Note: the PDK is modified. The flow below ran on IHP SG13G2 with a modified .lib file, in which the cells' delays, pin capacitances and power were randomly rescaled. The results are therefore not those of the original IHP SG13G2. The other PDK files (.lef, .gds, wire RC) are unchanged.

File: src/rtl/pipeline_ctrl.sv
// Hazard and sequencing controller for the 5-stage core.
// It tracks registers with writes still in flight, so that RAW and WAW hazards stall decode.
// It freezes the whole pipe while memory is busy, and it flushes the front end on taken branches.
// It also keeps saturating statistics of stall cycles.
//
// Memory handshake: mem_req_i is asserted while the mem stage holds a load or store.
// The access completes in the cycle where mem_req_i && mem_ready_i are both high.
// A request without ready freezes the pipe from that same cycle until the completion cycle.
// The freeze covers the completion cycle as well.
module pipeline_ctrl #(
  parameter int NUM_REGS    = 32,
  parameter int MEM_TIMEOUT = 64,
  parameter int CNT_W       = 16
) (
  input  logic             clk_i,
  input  logic             rstn_i,
  input  logic             id_valid_i,
  input  logic [4:0]       id_rs1_addr_i,
  input  logic             id_rs1_used_i,
  input  logic [4:0]       id_rs2_addr_i,
  input  logic             id_rs2_used_i,
  input  logic [4:0]       id_rd_addr_i,
  input  logic             id_we_i,
  input  logic             ex_branch_taken_i,
  input  logic             mem_req_i,
  input  logic             mem_ready_i,
  input  logic             wb_we_i,
  input  logic [4:0]       wb_rd_addr_i,
  output logic             stall_if_o,
  output logic             stall_id_o,
  output logic             freeze_o,
  output logic             flush_if_o,
  output logic             flush_id_o,
  output logic             issue_o,
  output logic             mem_err_o,
  output logic [CNT_W-1:0] hazard_cnt_o,
  output logic [CNT_W-1:0] memwait_cnt_o,
  output logic [1:0]       state_o
);

  typedef enum logic [1:0] {
    S_RUN      = 2'd0,
    S_MEM_WAIT = 2'd1,
    S_ERROR    = 2'd2
  } state_e;

  localparam int TMO_W = (MEM_TIMEOUT > 1) ? $clog2(MEM_TIMEOUT) : 1;
  localparam logic [TMO_W-1:0] TMO_LAST = TMO_W'(MEM_TIMEOUT - 1);

  state_e               state_q, state_d;
  logic [TMO_W-1:0]     tmo_q, tmo_d;
  logic                 br_hold_q, br_hold_d;
  logic [NUM_REGS-1:1]  pending_q, pending_d;
  logic [CNT_W-1:0]     hazard_cnt_q, memwait_cnt_q;

  logic rs1_pend, rs2_pend, rd_pend, hazard;
  logic hz_inc, mw_inc;
  logic stall_if_c, stall_id_c, freeze_c, flush_if_c, flush_id_c, issue_c, mem_err_c;

  // Look up the pending bit of each decode operand; x0 is never tracked
  always_comb begin
    rs1_pend = 1'b0;
    rs2_pend = 1'b0;
    rd_pend  = 1'b0;
    for (int i = 1; i < NUM_REGS; i++) begin
      if (id_rs1_addr_i == 5'(i)) rs1_pend = pending_q[i];
      if (id_rs2_addr_i == 5'(i)) rs2_pend = pending_q[i];
      if (id_rd_addr_i  == 5'(i)) rd_pend  = pending_q[i];
    end
    hazard = id_valid_i && ((id_rs1_used_i && rs1_pend) ||
                            (id_rs2_used_i && rs2_pend) ||
                            (id_we_i && rd_pend));
  end

  // Next-state and control outputs of the sequencing FSM
  always_comb begin
    state_d    = state_q;
    tmo_d      = tmo_q;
    br_hold_d  = br_hold_q;
    stall_if_c = 1'b0;
    stall_id_c = 1'b0;
    freeze_c   = 1'b0;
    flush_if_c = 1'b0;
    flush_id_c = 1'b0;
    issue_c    = 1'b0;
    mem_err_c  = 1'b0;
    hz_inc     = 1'b0;
    mw_inc     = 1'b0;
    unique case (state_q)
      S_RUN: begin
        tmo_d = '0;
        if (mem_req_i && !mem_ready_i) begin
          // Freeze starts in the request cycle; any branch waits for RUN
          state_d    = S_MEM_WAIT;
          freeze_c   = 1'b1;
          stall_if_c = 1'b1;
          stall_id_c = 1'b1;
        end else begin
          br_hold_d = 1'b0;
          if (ex_branch_taken_i || br_hold_q) begin
            flush_if_c = 1'b1;
            flush_id_c = 1'b1;
          end else if (hazard) begin
            stall_if_c = 1'b1;
            stall_id_c = 1'b1;
            hz_inc     = 1'b1;
          end else begin
            issue_c = id_valid_i;
          end
        end
      end
      S_MEM_WAIT: begin
        freeze_c   = 1'b1;
        stall_if_c = 1'b1;
        stall_id_c = 1'b1;
        mw_inc     = 1'b1;
        if (ex_branch_taken_i) br_hold_d = 1'b1;
        if (mem_ready_i) begin
          state_d = S_RUN;
          tmo_d   = '0;
        end else if (tmo_q == TMO_LAST) begin
          state_d = S_ERROR;
        end else begin
          tmo_d = tmo_q + 1'b1;
        end
      end
      S_ERROR: begin
        freeze_c   = 1'b1;
        stall_if_c = 1'b1;
        stall_id_c = 1'b1;
        mem_err_c  = 1'b1;
      end
      default: begin
        state_d = S_RUN;
      end
    endcase
  end

  // Scoreboard update: a commit clears, an issue sets, and a set wins over a same-cycle clear
  always_comb begin
    pending_d = pending_q;
    for (int i = 1; i < NUM_REGS; i++) begin
      if (wb_we_i && wb_rd_addr_i == 5'(i)) pending_d[i] = 1'b0;
      if (issue_c && id_we_i && id_rd_addr_i == 5'(i)) pending_d[i] = 1'b1;
    end
  end

  // State, timeout, held-branch and scoreboard registers
  always_ff @(posedge clk_i or negedge rstn_i) begin
    if (!rstn_i) begin
      state_q   <= S_RUN;
      tmo_q     <= '0;
      br_hold_q <= 1'b0;
      pending_q <= '0;
    end else begin
      state_q   <= state_d;
      tmo_q     <= tmo_d;
      br_hold_q <= br_hold_d;
      pending_q <= pending_d;
    end
  end

  // Saturating stall statistics
  always_ff @(posedge clk_i or negedge rstn_i) begin
    if (!rstn_i) begin
      hazard_cnt_q  <= '0;
      memwait_cnt_q <= '0;
    end else begin
      if (hz_inc && hazard_cnt_q != '1)  hazard_cnt_q  <= hazard_cnt_q + 1'b1;
      if (mw_inc && memwait_cnt_q != '1) memwait_cnt_q <= memwait_cnt_q + 1'b1;
    end
  end

  // Controls are forced low while reset is asserted
  assign stall_if_o    = rstn_i & stall_if_c;
  assign stall_id_o    = rstn_i & stall_id_c;
  assign freeze_o      = rstn_i & freeze_c;
  assign flush_if_o    = rstn_i & flush_if_c;
  assign flush_id_o    = rstn_i & flush_id_c;
  assign issue_o       = rstn_i & issue_c;
  assign mem_err_o     = rstn_i & mem_err_c;
  assign hazard_cnt_o  = hazard_cnt_q;
  assign memwait_cnt_o = memwait_cnt_q;
  assign state_o       = state_q;

endmodule
File: config.mk
export PLATFORM = ihp-sg13g2
export DESIGN_NAME = pipeline_ctrl
export DESIGN_NICKNAME = d
export VERILOG_FILES = /design/src/rtl/pipeline_ctrl.sv
export SDC_FILE = /design/constraint.sdc
export NUM_CORES = 1
export LEC_CHECK = 0
export BUFFER_PORTS_ARGS = -buffer_cell sg13g2_buf_1
export CORE_MARGIN = 25
export CORE_UTILIZATION = 53
export CTS_CLUSTER_SIZE = 6
export DETAILED_ROUTE_END_ITERATION = 8
export LIB_FILES = /design/modified/sg13g2_stdcell_typ_1p20V_25C.lib
export PLACE_DENSITY = 0.78
export SYNTH_ARGS = -nofsm -noshare
export SYNTH_HDL_FRONTEND = slang
export SYNTH_SLANG_ARGS = --single-unit
File: constraint.sdc
create_clock -name clk_i -period 1.48 [get_ports clk_i]
set_input_delay 0 -clock clk_i [delete_from_list [all_inputs] [get_ports clk_i]]
set_output_delay 0 -clock clk_i [all_outputs]
set_load 0.01 [all_outputs]
File: ihp-sg13g2_excerpts/config.mk
# Some lines of ihp-sg13g2/config.mk
# A value set with ?= is a default, which the design's own settings replace.
export DONT_USE_CELLS += \
sg13g2_lgcp_1 \
sg13g2_sighold \
sg13g2_slgcp_1 \
sg13g2_dfrbp_2
export IO_PLACER_V ?= Metal2
export IO_PLACER_H ?= Metal3
export MIN_ROUTING_LAYER    ?= Metal2
export MAX_ROUTING_LAYER    ?= Metal5
File: ihp-sg13g2_excerpts/tech.lef
# Some lines of ihp-sg13g2/lef/sg13g2_tech.lef
LAYER Metal1
  TYPE ROUTING ;
  DIRECTION HORIZONTAL ;
  PITCH 0.42 ;
  WIDTH 0.16 ;
END Metal1
LAYER Metal2
  TYPE ROUTING ;
  DIRECTION VERTICAL ;
  PITCH 0.48 ;
  WIDTH 0.20 ;
END Metal2
LAYER Metal3
  TYPE ROUTING ;
  DIRECTION HORIZONTAL ;
  PITCH 0.42 ;
  WIDTH 0.20 ;
END Metal3
LAYER Metal4
  TYPE ROUTING ;
  DIRECTION VERTICAL ;
  PITCH 0.48 ;
  WIDTH 0.20 ;
END Metal4
LAYER Metal5
  TYPE ROUTING ;
  DIRECTION HORIZONTAL ;
  PITCH 0.42 ;
  WIDTH 0.20 ;
END Metal5
# Some lines of ihp-sg13g2/lef/sg13g2_stdcell.lef
SITE CoreSite
  CLASS CORE ;
  SIZE 0.48 BY 3.78 ;
END CoreSite
File: ihp-sg13g2_excerpts/setRC.tcl
# Some lines of ihp-sg13g2/setRC.tcl
# Resistance in kohm and capacitance in pF, per um of wire. Final timing uses extracted values instead.
set_layer_rc -layer Metal2 -resistance 2.53519E-03 -capacitance 1.69121E-04
set_layer_rc -layer Metal3 -resistance 1.54329E-03 -capacitance 1.82832E-04
set_layer_rc -layer Metal4 -resistance 6.31424E-04 -capacitance 1.66454E-04
set_layer_rc -layer Metal5 -resistance 6.84051E-04 -capacitance 8.57431E-05
set_wire_rc -signal -resistance 2.07259E-03 -capacitance 1.73072E-04
set_wire_rc -clock -resistance 2.48603E-03 -capacitance 1.44812E-04
File: ihp-sg13g2_excerpts/modified/cells.lib
/* modified .lib: these are not the original PDK's values */
/* An excerpt, not the whole library; the values are the modified ones that the flow read. Cells:
   for some kinds of gate, the type with the most total area after synthesis (run 1). It also covers
   part of the worst setup path after layout (run 1). Some of that path's arcs have their delay
   table, with only the index points near the path's slews and loads. Of an arc's conditions, only
   those that set its delay on the path are kept. Further tables are examples, with their first few
   index points only. Other cells, attributes and tables are omitted. */
/* /design/modified/sg13g2_stdcell_typ_1p20V_25C.lib (modified) */
library (sg13g2_stdcell_typ_1p20V_25C) {
  delay_model : table_lookup;
  capacitive_load_unit (1,pf);
  leakage_power_unit : "1pW";
  time_unit : "1ns";
  voltage_unit : "1V";
  nom_voltage : 1.2;
  power_lut_template (POWER_7x7ds1) {
    variable_1 : input_transition_time;
    variable_2 : total_output_net_capacitance;
  }
  lu_table_template (TIMING_DELAY_7x7ds1) {
    variable_1 : input_net_transition;
    variable_2 : total_output_net_capacitance;
  }
  power_lut_template (passive_POWER_7x1ds1) {
    variable_1 : input_transition_time;
  }
  cell (sg13g2_a221oi_1) {
    area : 14.5152;
    cell_leakage_power : 102.606;
    pin (Y) {
      direction : "output";
      function : "!((A1*A2)+(B1*B2)+C1)";
      timing () {
        related_pin : "A2";
        timing_sense : negative_unate;
        timing_type : combinational;
        when : "(A1 * B1 * !B2 * !C1)";
        cell_rise (TIMING_DELAY_7x7ds1) {
          index_1 ("0.0186, 0.0966, 0.174");
          index_2 ("0.001, 0.0234, 0.039");
          values ( \
            "0.144718, 0.3883, 0.555721", \
            "0.181643, 0.42676, 0.594433", \
            "0.206729, 0.455331, 0.623271" \
          );
        }
      }
    }
    pin (A1) {
      direction : "input";
      capacitance : 0.00281822;
    }
    pin (A2) {
      direction : "input";
      capacitance : 0.00285235;
    }
    pin (B1) {
      direction : "input";
      capacitance : 0.0027783;
    }
    pin (B2) {
      direction : "input";
      capacitance : 0.00286956;
    }
    pin (C1) {
      direction : "input";
      capacitance : 0.0027131;
    }
  }
  cell (sg13g2_and2_1) {
    area : 9.072;
    cell_leakage_power : 100.455;
    pin (X) {
      direction : "output";
      function : "(A*B)";
      timing () {
        related_pin : "B";
        timing_sense : positive_unate;
        timing_type : combinational;
        cell_fall (TIMING_DELAY_7x7ds1) {
          index_1 ("0.0186, 0.0966");
          index_2 ("0.001, 0.0234, 0.039");
          values ( \
            "0.0669748, 0.128582, 0.16679", \
            "0.106129, 0.168969, 0.207333" \
          );
        }
      }
    }
    pin (A) {
      direction : "input";
      capacitance : 0.00261884;
    }
    pin (B) {
      direction : "input";
      capacitance : 0.0026122;
    }
  }
  cell (sg13g2_buf_1) {
    area : 7.2576;
    cell_leakage_power : 81.6346;
    pin (X) {
      direction : "output";
      function : "A";
    }
    pin (A) {
      direction : "input";
      capacitance : 0.00221812;
    }
  }
  cell (sg13g2_buf_2) {
    area : 9.072;
    pin (X) {
      direction : "output";
      function : "A";
      timing () {
        related_pin : "A";
        timing_sense : positive_unate;
        timing_type : combinational;
        cell_rise (TIMING_DELAY_7x7ds1) {
          index_1 ("0.0186, 0.0966, 0.174, 0.3294, 0.6408");
          index_2 ("0.001, 0.0468");
          values ( \
            "0.0420512, 0.0946515", \
            "0.0701313, 0.123542", \
            "0.0882998, 0.142822", \
            "0.114594, 0.172288", \
            "0.150703, 0.215812" \
          );
        }
      }
    }
    pin (A) {
      direction : "input";
      capacitance : 0.00256687;
    }
  }
  cell (sg13g2_dfrbpq_1) {
    area : 48.9888;
    cell_leakage_power : 408.413;
    pin (Q) {
      direction : "output";
      function : "IQ";
      timing () {
        related_pin : "CLK";
        timing_sense : non_unate;
        timing_type : rising_edge;
        cell_fall (TIMING_DELAY_7x7ds1) {
          index_1 ("0.0186, 0.0966");
          index_2 ("0.001, 0.0234");
          values ( \
            "0.0971996, 0.131744", \
            "0.120893, 0.155517" \
          );
        }
      }
    }
    pin (CLK) {
      direction : "input";
      capacitance : 0.00224344;
      internal_power () {
        rise_power (passive_POWER_7x1ds1) {
          index_1 ("0.0186, 0.0966, 0.174");
          values ( \
            "0.00950025, 0.00916803, 0.00919073" \
          );
        }
      }
    }
    pin (D) {
      direction : "input";
      capacitance : 0.00114989;
    }
    pin (RESET_B) {
      direction : "input";
      capacitance : 0.00412019;
    }
    ff (IQ,IQN) {
      clear : "RESET_B'";
      clocked_on : "CLK";
      next_state : "D";
    }
  }
  cell (sg13g2_inv_1) {
    area : 5.4432;
    cell_leakage_power : 45.3623;
    pin (Y) {
      direction : "output";
      function : "!(A)";
      timing () {
        related_pin : "A";
        timing_sense : negative_unate;
        timing_type : combinational;
        cell_rise (TIMING_DELAY_7x7ds1) {
          index_1 ("0.0186, 0.0966, 0.174");
          index_2 ("0.001, 0.0234, 0.039");
          values ( \
            "0.0207703, 0.0857459, 0.129418", \
            "0.0402317, 0.128653, 0.174065", \
            "0.0499539, 0.16264, 0.213349" \
          );
        }
      }
    }
    pin (A) {
      direction : "input";
      capacitance : 0.00329757;
    }
  }
  cell (sg13g2_mux2_1) {
    area : 18.144;
    cell_leakage_power : 108.389;
    pin (X) {
      direction : "output";
      function : "(!S*A0)+(S*A1)";
      timing () {
        related_pin : "A1";
        timing_sense : positive_unate;
        timing_type : combinational;
        cell_fall (TIMING_DELAY_7x7ds1) {
          index_1 ("0.0186, 0.0966, 0.174");
          index_2 ("0.001, 0.0234");
          values ( \
            "0.0872942, 0.154591", \
            "0.115808, 0.183993", \
            "0.137429, 0.207527" \
          );
        }
      }
      internal_power () {
        related_pin : "S";
        rise_power (POWER_7x7ds1) {
          index_1 ("0.0186, 0.0966");
          index_2 ("0.001, 0.0234");
          values ( \
            "0.00544606, 0.00567442", \
            "0.00539126, 0.00560804" \
          );
        }
      }
    }
    pin (A0) {
      direction : "input";
      capacitance : 0.00316983;
    }
    pin (A1) {
      direction : "input";
      capacitance : 0.00328846;
    }
    pin (S) {
      direction : "input";
      capacitance : 0.00575735;
    }
  }
  cell (sg13g2_nand3_1) {
    area : 9.072;
    cell_leakage_power : 74.1071;
    pin (Y) {
      direction : "output";
      function : "!(A*B*C)";
      timing () {
        related_pin : "A";
        timing_sense : negative_unate;
        timing_type : combinational;
        cell_rise (TIMING_DELAY_7x7ds1) {
          index_1 ("0.0186, 0.0966");
          index_2 ("0.001, 0.0234, 0.039");
          values ( \
            "0.026131, 0.0911749, 0.135279", \
            "0.0502801, 0.135015, 0.180537" \
          );
        }
      }
    }
    pin (A) {
      direction : "input";
      capacitance : 0.00308135;
    }
    pin (B) {
      direction : "input";
      capacitance : 0.00322015;
    }
    pin (C) {
      direction : "input";
      capacitance : 0.00318771;
    }
  }
  cell (sg13g2_nor2_1) {
    area : 7.2576;
    pin (Y) {
      direction : "output";
      function : "!(A+B)";
      timing () {
        related_pin : "A";
        timing_sense : negative_unate;
        timing_type : combinational;
        cell_fall (TIMING_DELAY_7x7ds1) {
          index_1 ("0.0186, 0.0966, 0.174");
          index_2 ("0.001, 0.0234");
          values ( \
            "0.025147, 0.0766595", \
            "0.0514367, 0.123247", \
            "0.0665129, 0.158645" \
          );
        }
      }
    }
    pin (A) {
      direction : "input";
      capacitance : 0.00249336;
    }
    pin (B) {
      direction : "input";
      capacitance : 0.00239363;
    }
  }
  cell (sg13g2_nor2b_1) {
    area : 9.072;
    cell_leakage_power : 93.7858;
    pin (Y) {
      direction : "output";
      function : "!(A+!B_N)";
    }
    pin (A) {
      direction : "input";
      capacitance : 0.00239725;
    }
    pin (B_N) {
      direction : "input";
      capacitance : 0.00185806;
    }
  }
  cell (sg13g2_o21ai_1) {
    area : 9.072;
    cell_leakage_power : 108.91;
    pin (Y) {
      direction : "output";
      function : "!((A1+A2)*B1)";
      timing () {
        related_pin : "A1";
        timing_sense : negative_unate;
        timing_type : combinational;
        cell_rise (TIMING_DELAY_7x7ds1) {
          index_1 ("0.0186, 0.0966");
          index_2 ("0.001, 0.0234");
          values ( \
            "0.0507995, 0.169957", \
            "0.0724647, 0.194584" \
          );
        }
      }
      internal_power () {
        related_pin : "B1";
        rise_power (POWER_7x7ds1) {
          index_1 ("0.0186, 0.0966, 0.174");
          index_2 ("0.001, 0.0234, 0.039");
          values ( \
            "0.0017434, 0.00227209, 0.00226424", \
            "0.00158552, 0.00202911, 0.00206923", \
            "0.00173816, 0.0018802, 0.00202057" \
          );
        }
      }
    }
    pin (A1) {
      direction : "input";
      capacitance : 0.00394471;
    }
    pin (A2) {
      direction : "input";
      capacitance : 0.0039085;
    }
    pin (B1) {
      direction : "input";
      capacitance : 0.00375527;
    }
  }
  cell (sg13g2_or2_1) {
    area : 9.072;
    cell_leakage_power : 86.1713;
    pin (X) {
      direction : "output";
      function : "(A+B)";
    }
    pin (A) {
      direction : "input";
      capacitance : 0.00195031;
    }
    pin (B) {
      direction : "input";
      capacitance : 0.00181472;
    }
  }
  cell (sg13g2_or4_1) {
    area : 14.5152;
    pin (X) {
      direction : "output";
      function : "(A+B+C+D)";
      timing () {
        related_pin : "C";
        timing_sense : positive_unate;
        timing_type : combinational;
        cell_fall (TIMING_DELAY_7x7ds1) {
          index_1 ("0.0186, 0.0966, 0.174");
          index_2 ("0.001, 0.0234");
          values ( \
            "0.186187, 0.283222", \
            "0.214889, 0.31264", \
            "0.238819, 0.337527" \
          );
        }
      }
    }
    pin (A) {
      direction : "input";
      capacitance : 0.0020444;
    }
    pin (B) {
      direction : "input";
      capacitance : 0.00197275;
    }
    pin (C) {
      direction : "input";
      capacitance : 0.00194687;
    }
    pin (D) {
      direction : "input";
      capacitance : 0.00188201;
    }
  }
  cell (sg13g2_xor2_1) {
    area : 14.5152;
    cell_leakage_power : 101.649;
    pin (X) {
      direction : "output";
      function : "(A^B)";
      timing () {
        related_pin : "A";
        timing_sense : non_unate;
        timing_type : combinational;
        cell_rise (TIMING_DELAY_7x7ds1) {
          index_1 ("0.0186, 0.0966, 0.174");
          index_2 ("0.001, 0.0234");
          values ( \
            "0.0581389, 0.18876", \
            "0.0864662, 0.221529", \
            "0.103801, 0.249114" \
          );
        }
      }
    }
    pin (A) {
      direction : "input";
      capacitance : 0.00563036;
    }
    pin (B) {
      direction : "input";
      capacitance : 0.0050329;
    }
  }
}
# results with the modified .lib
# ---- Yosys cells after proc, flatten, opt, wreduce, memory -nomap -nowiden
# Index checks and enable logic that the tools add are counted.
dict set report classes {
  n_addsub 3
  muxes 182
  n_eq_ne 134
  bitwise 6
  reduce_logical 111
}
# operator count
set op_table {}
lappend op_table {{== test 5 bit (second input constant)} 64}
lappend op_table {{two-way mux 1 bit} 172}
lappend op_table {{== test 5 x 4 -> 1 bit (second input constant)} 32}
lappend op_table {{== test 5 x 3 -> 1 bit (second input constant)} 16}
lappend op_table {{logical AND 1 bit} 70}
lappend op_table {{nonzero test 2 bit} 32}
lappend op_table {{== test 5 x 2 -> 1 bit (second input constant)} 8}
lappend op_table {{adder 16 x 1 -> 16 bit (second input constant)} 2}
lappend op_table {{!= test 16 bit (second input constant)} 2}
lappend op_table {{== test 5 x 1 -> 1 bit (second input constant)} 4}
lappend op_table {{two-way mux 6 bit} 2}
lappend op_table {{one-hot mux 6 bit (2 select lines)} 1}
lappend op_table {{adder 6 x 1 -> 6 bit (second input constant)} 1}
lappend op_table {{== test 6 bit (second input constant)} 1}
lappend op_table {{two-way mux 2 bit} 3}
lappend op_table {{!= test 2 bit (second input constant)} 3}
lappend op_table {{!= test 3 bit (second input constant)} 2}
lappend op_table {{one-hot mux 1 bit (2 select lines)} 3}
lappend op_table {{one-hot mux 2 bit (3 select lines)} 1}
lappend op_table {{AND reduction 3 bit} 2}
lappend op_table {{AND 1 bit} 5}
lappend op_table {{logical OR 1 bit} 3}
lappend op_table {{== test 2 x 1 -> 1 bit (second input constant)} 1}
lappend op_table {{== test 2 bit (second input constant)} 1}
lappend op_table {{other kinds (5)} 5}
dict set report totals {
  output_inout_bits 41
  input_bits 30
  word_cells 472
  register_bits 72
}

# ---- Depth between registers and ports, before layout
# Gate-level depths: netlist (run 1).
dict set report depth {
  depth_word 43
  mapped_depth 12
  depth_no_buf 8
}

# ---- Worst setup path before layout (run 1)
# No wires, ideal clock.
dict set report synth_path {
  path_kind {register to register}
  from {register hazard_cnt_q[0], in the netlist hazard_cnt_o[0]}
  to {register hazard_cnt_q[10], in the netlist hazard_cnt_o[10]}
  period_less_slack_ns 1.399
  arrival_time_ns 1.321
  stages_incl_launch_ff 10
  setup_time_ns 0.079
  setup_slack_ns 0.081
  cell_sequence {dfrbpq_1 > and4_1 > nand4_1 > nor3_1 > and3_1 > nand4_1 > buf_1 > and4_1 > nand3b_1 > xnor2_1}
}
dict set report synth_via {
  elab_chain_len 2
  elab_cells_between_ends 3
}
# item line
set synth_rtl {}
lappend synth_rtl {{from (decl)} 54} ;# logic [CNT_W-1:0] hazard_cnt_q, memwait_cnt_q;
lappend synth_rtl {{from (signal assigned)} 169} ;# if (hz_inc && hazard_cnt_q != '1) hazard_cnt_q <= hazard_cnt_q + 1'b1;
lappend synth_rtl {{parallel branches: the longest is 2 deep, another holds adder 16 x 1 -> 16 bit} -}
# Several ways; the timed one is not identified.
# A chain may end at the register's enable or synchronous reset.

# ---- Final worst setup path (run 1)
dict set report layout_path {
  from {register pending_q[17] in the netlist's numbering}
  to {output port issue_o}
}
dict set report layout_via {
  elab_chain_len 24
  elab_cells_between_ends 56
}
# item line
set layout_rtl {}
lappend layout_rtl {{from (decl)} 53} ;# logic [NUM_REGS-1:1] pending_q, pending_d;
lappend layout_rtl {{from (signal assigned)} 159} ;# pending_q <= pending_d;
lappend layout_rtl {{two-way mux 1 bit (on tied branches) (15 in a row)} {66, 67}}
lappend layout_rtl {{logical AND 1 bit (on tied branches)} {70, 71}}
lappend layout_rtl {{logical OR 1 bit} 70} ;# hazard = id_valid_i && ((id_rs1_used_i && rs1_pend) ||
lappend layout_rtl {{logical OR 1 bit (*)} 71} ;# (id_rs2_used_i && rs2_pend) ||
lappend layout_rtl {{logical AND 1 bit (*)} 70}
lappend layout_rtl {{two-way mux 1 bit (*)} 103} ;# end else if (hazard) begin
lappend layout_rtl {{two-way mux 1 bit (*)} 100} ;# if (ex_branch_taken_i || br_hold_q) begin
lappend layout_rtl {{two-way mux 1 bit (*)} 92} ;# if (mem_req_i && !mem_ready_i) begin
lappend layout_rtl {{two-way mux 1 bit (*)} 89} ;# unique case (state_q)
lappend layout_rtl {{AND 1 bit (*)} 180} ;# assign issue_o = rstn_i & issue_c;
lappend layout_rtl {{to (decl)} 34} ;# output logic issue_o,
# Mark *: on every way between the ends. The rest lies on a longest branch, timed or not.

# ---- The excerpt's cells in the synthesized netlist (run 1)
# cell count total_area_um2
set synth_cell_usage {}
lappend synth_cell_usage {dfrbpq_1 72 3527.2}
lappend synth_cell_usage {o21ai_1 73 662.3}
lappend synth_cell_usage {mux2_1 22 399.2}
lappend synth_cell_usage {nand3_1 37 335.7}
lappend synth_cell_usage {nor2b_1 29 263.1}
lappend synth_cell_usage {nor2_1 36 261.3}
lappend synth_cell_usage {xor2_1 15 217.7}
lappend synth_cell_usage {and2_1 17 154.2}
lappend synth_cell_usage {buf_1 19 137.9}
lappend synth_cell_usage {buf_2 15 136.1}
lappend synth_cell_usage {a221oi_1 9 130.6}
lappend synth_cell_usage {inv_1 16 87.1}
lappend synth_cell_usage {or2_1 8 72.6}
lappend synth_cell_usage {or4_1 3 43.5}
lappend synth_cell_usage {{types not in the excerpt (22)} 166 1913.7}
lappend synth_cell_usage {total 537 8342.2}

# ---- Worst setup path after layout (run 1), arc by arc
# With extracted wires. A load is pins plus wire; the timer also models wire resistance, so a delay can differ from the table's value at that load.
dict set report layout_path_start {
  path_kind {register to output}
  launch_clock_arrival_ns 0.2346
}
# cell arc edges wire_delay_in_ns input_transition_ns output_load_pF arc_delay_ns t_out_ns
set layout_path_arcs {}
lappend layout_path_arcs {dfrbpq_1 {CLK to Q} {rise to fall} 0.0000 0.0212 0.0085 0.1095 0.3442}
lappend layout_path_arcs {mux2_1 {A1 to X} {fall to fall} 0.0001 0.0220 0.0134 0.1258 0.4700}
lappend layout_path_arcs {a221oi_1 {A2 to Y} {fall to rise} 0.0003 0.0579 0.0042 0.1988 0.6690}
lappend layout_path_arcs {nor2_1 {A to Y} {rise to fall} 0.0000 0.1479 0.0046 0.0750 0.7441}
lappend layout_path_arcs {or4_1 {C to X} {fall to fall} 0.0001 0.0480 0.0100 0.2361 0.9803}
lappend layout_path_arcs {and2_1 {B to X} {fall to fall} 0.0001 0.0704 0.0084 0.1137 1.0941}
lappend layout_path_arcs {a221oi_1 {A2 to Y} {fall to rise} 0.0002 0.0402 0.0062 0.2115 1.3057}
lappend layout_path_arcs {buf_2 {A to X} {rise to rise} 0.0001 0.1755 0.0205 0.1117 1.4174}
lappend layout_path_arcs {buf_2 {A to X} {rise to rise} 0.0002 0.0421 0.0075 0.0580 1.4756}
lappend layout_path_arcs {and3_1 {B to X} {rise to rise} 0.0001 0.0208 0.0031 0.1167 1.5924}
lappend layout_path_arcs {buf_2 {A to X} {rise to rise} 0.0000 0.0366 0.0138 0.0631 1.6555}
dict set report layout_capture {
  arrival_time_ns 1.6558
  t_required_ns 1.4800
  setup_slack_ns -0.1758
}

# results with the modified .lib
==> results summary, run 1 <==
The most used flip-flop cell after synthesis is sg13g2_dfrbpq_1. The worst setup skew after layout is 0.00416 ns. The via count is 4560. The maximum frequency from static timing analysis came out at 604 MHz. In this run the core area contains 32 standard-cell rows. The mean routed wirelength per cell is 28.9 um. The tree is rooted in a sg13g2_buf_4. The first-pass GRT wire length came out at 30100 um. The final reports fail on max-fanout violations, negative setup slack. The post-route netlist has 10.3% of its cells at a drive strength greater than 1. On the critical path, the stage with the largest delay is an instance of sg13g2_or4_1. The share of Yosys cell area claimed by the top area cell type came out at 42.3%. The part of the cycle the worst path needs is 112%. The peak per-stage delay on the critical path came out at 0.24 ns. The die outline width came out at 175 um. The worst slack after detailed placement came out at -0.0782 ns. The data required time of the worst path came out at 1.48 ns.

The register area share after synthesis is 42.3%. The number of setup violations in the final report came out at 19. For this run, the detailed router's first-pass iteration total came to 4. The commonest cells after synthesis are sg13g2_o21ai_1 (73), sg13g2_dfrbpq_1 (72), sg13g2_nand3_1 (37), sg13g2_nor2_1 (36), sg13g2_nor2b_1 (29). The number of hold violations in the final report is 0. The total cell area at the placement stage is 9010 um^2. The global-route usage over all layers came out at 8.53%. The max-slew headroom at the worst pin came out at 89.7%. Yosys attributes the largest share of cell area to sg13g2_dfrbpq_1 (42%), sg13g2_o21ai_1 (7.9%), sg13g2_mux2_1 (4.8%).

The synthesized instance count came out at 537. The slew at the pin closest to its max-slew limit is 0.259 ns. The layout has 751 filler cells. The layout net count is 714. Among the stages of the critical path, the cell type that occurs most often is sg13g2_buf_2.

The per-cell via count in the routed design is 6.61. The placer congestion estimate is 0.540. The total I/O pin count is 71. The count of state elements after synthesis is 72.

The number of antenna violations at the first check in global routing came out at 0. The critical path is of the flip-flop to output pin type. In this run the tool buffered the top-level ports with 70 buffer cells. In this run the standard cell core region covers 15100 um^2. For this design the ratio of total power to cell area is 448 nW/um^2. The run finished, with violations left. The clock transition at the registers of the reported paths came out at 0.02 ns. The tapcell count came out at 0.

The die outline height is 175 um. Clock latency on the worst-skew pair, taken at its later pin, is 0.24 ns. The cell leakage power came out at 0.213 uW. The H-tree generated during clock tree synthesis spans 4 levels. The largest voltage drop on the vdd net came out at 4.52 mV.

Global routing finished with a remaining overflow of 0. The clock net sink count is 72. In this run, the number of DRC markers left after iteration 0 of detailed routing was 405. The worst setup path is captured at an output pin. The number of global-route vias before repair came to 4455. The critical path launch point type is a flip-flop.

The netlist area before placement is 8340 um^2. The layout-stage area growth over the synthesis result came out at 18.0%. The initial standard-cell utilization of the core is 55.3%. The critical path goes through mux2_1 -> a221oi_1 -> nor2_1 -> or4_1 -> and2_1 -> a221oi_1 -> buf_2 -> buf_2 -> and3_1 -> buf_2. The number of nets in the synthesized netlist is 567.

The time the final worst path needs with I/O delays and setup is 1.66 ns. The detailed-route DRC error count is 0. The number of synthesis warnings came out at 1. The tool flagged a number of max-cap violations equal to 0. The arrival time of data at the critical path endpoint came out at 1.66 ns. Once detailed placement completed, the half-perimeter wirelength came to 15400 um. The count of final max-slew check failures is 0. The die covers 30800 um^2. The number of buffers created by CTS came out at 17. The routed wire length is 20000 um. Excluding fillers, the count of instances in the completed layout stands at 690. The pin count of the biggest net entering global routing came out at 17. Of all nets on the critical path, the largest fanout is 4. The CTS tree is done. In the post-synthesis netlist, the cell with the most instances is sg13g2_o21ai_1. The final standard cell area without fillers came out at 9850 um^2.

The average footprint of a synthesized cell came out at 15.5 um^2. The number of buffers between clock root and the deepest sink came out at 2. The number of antenna diodes in the final layout is 0.

Setup repair after global routing could not meet its margin everywhere. The library cell with the largest summed area after synthesis is sg13g2_dfrbpq_1. The max-fanout violation count came out at 1. The number of distinct standard cells referenced by the synthesized netlist came out at 36. In this run the worst hold path is classified as input port to flip-flop. In the post-route analysis, the smallest setup slack over all paths is -0.176 ns. The number of nets still failing antenna checks after routing is 0.

The cell count after placement is 646.
[per-layer routing]
| layer | global-route usage (%) | wire length (um) | share of wire (%) | vias to the layer above |
|---|---|---|---|---|
| Metal5 | 0 | 25 | 0.13 | - |
| Metal4 | 1.10 | 1430 | 7.2 | 5 |
| Metal3 | 13.3 | 8710 | 44 | 222 |
| Metal2 | 20.6 | 9800 | 49 | 2095 |
| Metal1 | - | - | - | 2238 |
[what timing repair did]
action	4_1_cts	5_1_grt
gates resized for setup	16	25
hold buffers	2	0
setup buffers	9	11
endpoints found under the hold margin	3	0
endpoints found under the setup margin	12	49
pin swaps	17	25
[state kept, by name, summed over array words and instances, names as in the netlist]
register and flops:
hazard_cnt_o 16, br_hold_q 1, state_o 2, pending_q 31, memwait_cnt_o 16, tmo_q 6
[cell families after synthesis]
kind of cell	Yosys count	synth area share (%)
AOI/OAI and AO/OA	113	13.3
buffers and inverters	59	6.50
xor gates and xnor gates	29	5.05
and+or+nand+nor	240	27.1
muxes	24	5.70
DFF	72	42.3
[layout make-up]
type	instances	area, um^2	share of cell area (%)
clock buffer	25	450	4.57
multi-input combinational	406	4350	44.2
sequential	72	3530	35.9
timing repair buffer	170	1420	14.4
inverter	17	94.3	0.958
[worst paths after layout]
| check | startpoint | end | slack [ns] | cells past startpoint |
|---|---|---|---|---|
| max | pending_q[17] | issue_o | -0.18 | 10 |
| min | mem_req_i | state_o[0] | 0.02 | 4 |
| max reg2reg | pending_q[17] | hazard_cnt_o[5] | -0.12 | 13 |
| min reg2reg | hazard_cnt_o[10] | hazard_cnt_o[10] | 0.19 | 1 |
| max in group asynchronous | rstn_i | pending_q[11] | 1.20 | 3 |
| min in group asynchronous | rstn_i | pending_q[17] | 0.04 | 2 |
[critical path: cells and delay by family (launching register included)]
kind            cells  cell delay [ns]
flops               1             0.11
compound gates      2             0.41
simple gates        4             0.55
mux                 1             0.13
buf+inv             3             0.23
[layout by cell type (no fill, tap or decap), types with 4 or more instances in the layout]
cell type	netlist	routed
sg13g2_buf_1	19	152
sg13g2_o21ai_1	73	73
sg13g2_dfrbpq_1	72	69
sg13g2_nand3_1	37	37
sg13g2_nor2_1	36	30
sg13g2_nor2b_1	29	29
sg13g2_nand2_1	27	26
sg13g2_mux2_1	22	22
sg13g2_buf_8	3	21
sg13g2_nand3b_1	19	19
sg13g2_nand2b_1	18	18
sg13g2_and2_1	17	17
sg13g2_inv_1	16	16
sg13g2_buf_2	15	16
sg13g2_xor2_1	15	15
sg13g2_a21oi_1	14	14
sg13g2_xnor2_1	14	14
sg13g2_nand4_1	13	13
sg13g2_a22oi_1	12	12
sg13g2_a221oi_1	9	9
sg13g2_or2_1	8	8
sg13g2_nor2_2	1	7
sg13g2_nand2_2	6	7
sg13g2_nor3_2	0	6
sg13g2_a21o_1	5	5
sg13g2_nor3_1	11	5
sg13g2_and4_1	5	4
[metrics by stage]
stage          setup TNS (ns)  total power [uW]  util (%)  hold slack [ns]
4_1_cts                -0.917              4390      63.8          0.00588
2_1_floorplan               0              2840         -           0.0611
5_1_grt                 -4.14              4600      65.2           0.0239
3_3_place_gp           -0.399              3060      59.7            0.172
3_5_place_dp           -0.670              3080      59.7            0.170
6_report                -1.73              4410      65.2           0.0242
[power by group]
group	switching, uW	internal, uW
Clock	488	798
Sequential	104	2460
Combinational	338	231
No activity file was read; power rests on OpenSTA's default activity.
==> inputs of run 2 (changes only) <==
==> config.mk (replaced) <==
export PLATFORM = ihp-sg13g2
export DESIGN_NAME = pipeline_ctrl
export DESIGN_NICKNAME = d
export VERILOG_FILES = /design/src/rtl/pipeline_ctrl.sv
export SDC_FILE = /design/constraint.sdc
export NUM_CORES = 1
export LEC_CHECK = 0
export CORE_MARGIN = 25
export CORE_UTILIZATION = 54
export CTS_CLUSTER_SIZE = 6
export DETAILED_ROUTE_END_ITERATION = 8
export DONT_BUFFER_PORTS = 1
export LIB_FILES = /design/modified/sg13g2_stdcell_typ_1p20V_25C.lib
export PLACE_DENSITY = 0.73
export SYNTH_ARGS = -nofsm -noshare
export SYNTH_HDL_FRONTEND = slang
export SYNTH_SLANG_ARGS = --single-unit
# results with the modified .lib
==> run 2 against run 1 <==
Compared with the run above: the run still ends with max-fanout violations, negative setup slack unresolved; setup slack got worse by 0.018 ns; non-clock buffer count fell by 82; sequential power barely moved; clock-buffer cell count did not move; largest cell class unchanged; flip-flop and latch count did not move; via count fell by 5.7%.
==> results summary, run 2 (synthesis results as in run 1) <==
In this design, the largest share of critical-path delay is due to compound AO/OA/AOI/OAI gates. Setup violations remaining at the end of the flow were counted as 19. The total I/O pin count is 71. The overflow left after global routing came out at 0. The number of buffers created by CTS is 17. The number of hold violations in the final report came out at 0. The initial standard-cell utilization of the core came out at 55.7%. Port buffering added 0 buffers.

Across the routed clock network, the largest skew measured is 0.00346 ns. The via count is 4302. The global routing Metal3 resource utilization is 12.5%. The checks that failed: max-fanout violations, negative setup slack. The maximum frequency from static timing analysis is 597 MHz. The floorplan die area came out at 30400 um^2.

The number of cell rows came out at 32. The antenna diode instance count is 0. The routed length on Metal3 came out at 8470 um.

The per-cell via count in the routed design came out at 7.08. Among the stages of the critical path, the cell type that occurs most often is sg13g2_a221oi_1. The number of antenna violations at the first check in global routing is 0.

The number of nets still failing antenna checks after routing came out at 0. Together, buffers and inverters on the worst path number 3. The largest voltage drop on the vdd net is 8.09 mV.

The placer congestion estimate came out at 0.508. The clock root buffer master is sg13g2_buf_4. STA classifies the critical path startpoint as a flip-flop. The clock passes through at most 2 buffers. The peak per-stage delay on the critical path came out at 0.23 ns. The count of final max-slew check failures came out at 0. Data on the critical path arrives at its endpoint at 1.67 ns. Global routing consumed, on the Metal2 layer, 20.5% of the routing resources. The part of the cycle the worst path needs came out at 113%. The max-fanout violation count is 1. Setup repair after global routing could not meet its margin everywhere.

The min-delay analysis places its worst path in the category input port to flip-flop. The layout net count came out at 632. For the finished layout, the period the worst path requires is 1.67 ns.

Cells with a size suffix above 1 make up 9.38% of the layout. The worst setup path is of the flip-flop to output pin kind. The tapcell count came out at 0. The library cell used most frequently in the layout, excluding fill and tap cells, is sg13g2_o21ai_1. The clock net sink count is 72.

Entering global routing, the biggest net connects 73 pins. The die is 174 um tall. The power density over the cells is 463 nW/um^2. Once routing completed, OpenROAD measured the worst setup slack at -0.194 ns. The number of flip-flops in the largest register came out at 31. The layout-stage area growth over the synthesis result is 11.6%. The tool flagged a number of max-cap violations equal to 0. For this run, the total global-route usage over all layers was measured as 8.18%. The die outline width is 174 um. The max-slew headroom at the worst pin came out at 86.8%. Global routing used 0.685% of the available Metal4 tracks.

The detailed-route DRC error count is 0. In this run the number of H-tree levels came out at 4. The core occupancy in the finished layout came out at 62.2%. The clock insertion delay at the later pin of the skew report came out at 0.23 ns.

The number of global-route vias before repair came out at 4184. The top register by number of flip-flops is pending_q. The critical path goes through mux2_1 -> a22oi_1 -> o21ai_1 -> a221oi_1 -> buf_1 -> nand3_1 -> a221oi_1 -> buf_2 -> buf_8 -> and3_2.

The data required time of the worst path is 1.48 ns. Dividing the detail-routed wire length by the instance count gives 31.8 um. The power consumption is 4310 uW. The first detailed-routing pass took 4 iterations. The Metal4 wire length came out at 1390 um. The slew at the pin closest to its max-slew limit is 0.332 ns.

In this run the standard cell core region covers 15000 um^2. The post-route setup TNS is -1.37 ns. The number of DRC markers in iteration 0 is 405. The detailed-routing wirelength on Metal2 is 9440 um. The cell leakage power is 0.221 uW. The nature of the critical path endpoint is an output pin. The routed wire length came out at 19300 um. The first global-routing pass estimated 28800 um of wire. The flow ran to the end, but the final reports show violations. The wire-length estimate of the detail-placed layout is 13100 um. After clock tree synthesis, the clock-pin slew on the worst setup and hold paths is 0.02 ns. The top cell types in the final layout, fill and taps aside, are sg13g2_o21ai_1 (73), sg13g2_buf_1 (65), sg13g2_dfrbpq_1 (64). The largest individual stage delay along the critical path comes from the cell sg13g2_a221oi_1. The worst slack after detailed placement came out at -0.0266 ns. The CTS tree is done. Metal2 is the most crowded layer.

In this run the worst path has a maximum fanout of 4.
run 2: changes by cell type in the layout (fill, tap and decap cells not counted), sizes merged:
cell	before	now
buf	193	94
dlygate4sd3	2	19
run 2: metrics by stage:
stage	area (um^2)	instances	hold WS [ns]
2_1_floorplan	8340	537	0.0611
3_5_place_dp	8150	529	0.0971
4_1_cts	9140	594	0.00177
5_1_grt	9310	608	0.00903
6_report	9310	608	0.00766
3_3_place_gp	8150	529	0.0966
run 2: timing repair:
item	CTS	global route
gates resized for setup	18	13
setup buffers	22	11
hold buffers	19	0
pin swaps	16	16
setup endpoints to repair	9	50
endpoints found under the hold margin	106	0
run 2: final cells by class:
| class | count | area, um^2 |
|---|---|---|
| timing repair buffer | 88 | 898 |
| multi-input combinational | 406 | 4330 |
| fill | 772 | 5670 |
| clock buffer | 25 | 450 |
| sequential | 72 | 3540 |
| inverter | 17 | 94.3 |
run 2: power breakdown:
group	internal [uW]	switching (uW)	total, uW
registers	2460	126	2580
clock network	798	510	1310
logic	182	234	416
total	3440	870	4310
run 2: worst reg2reg max path, stage by stage, from the launching register on:
cell,delay [ns]
sg13g2_dfrbpq_2,0.12
sg13g2_mux2_1,0.10
sg13g2_a22oi_1,0.13
sg13g2_o21ai_1,0.07
sg13g2_a221oi_1,0.23
sg13g2_buf_1,0.10
sg13g2_nand3_1,0.12
sg13g2_a221oi_1,0.23
sg13g2_buf_2,0.13
sg13g2_buf_1,0.07
sg13g2_nand3b_1,0.08
sg13g2_mux2_1,0.14
run 2: worst paths after layout:
path | start | cells after the start | to | slack [ns]
worst max-delay path | pending_q[14] | 10 | issue_o | -0.19
worst min-delay path | id_rd_addr_i[0] | 3 | pending_q[29] | 0.008
worst max register to register | pending_q[14] | 11 | hazard_cnt_o[13] | -0.11
worst min register to register | pending_q[1] | 2 | pending_q[1] | 0.22
max in group asynchronous | rstn_i | 4 | pending_q[23] | 0.81
min in group asynchronous | rstn_i | 2 | tmo_q[0] | 0.25
run 2: per-layer routing:
metal / vias to the layer above / part of all wire, %
Metal3: 212 / 44
Metal4: 7 / 7.2
Metal1: 2081 / -
Metal5: - / 0.14
Metal2: 2002 / 49
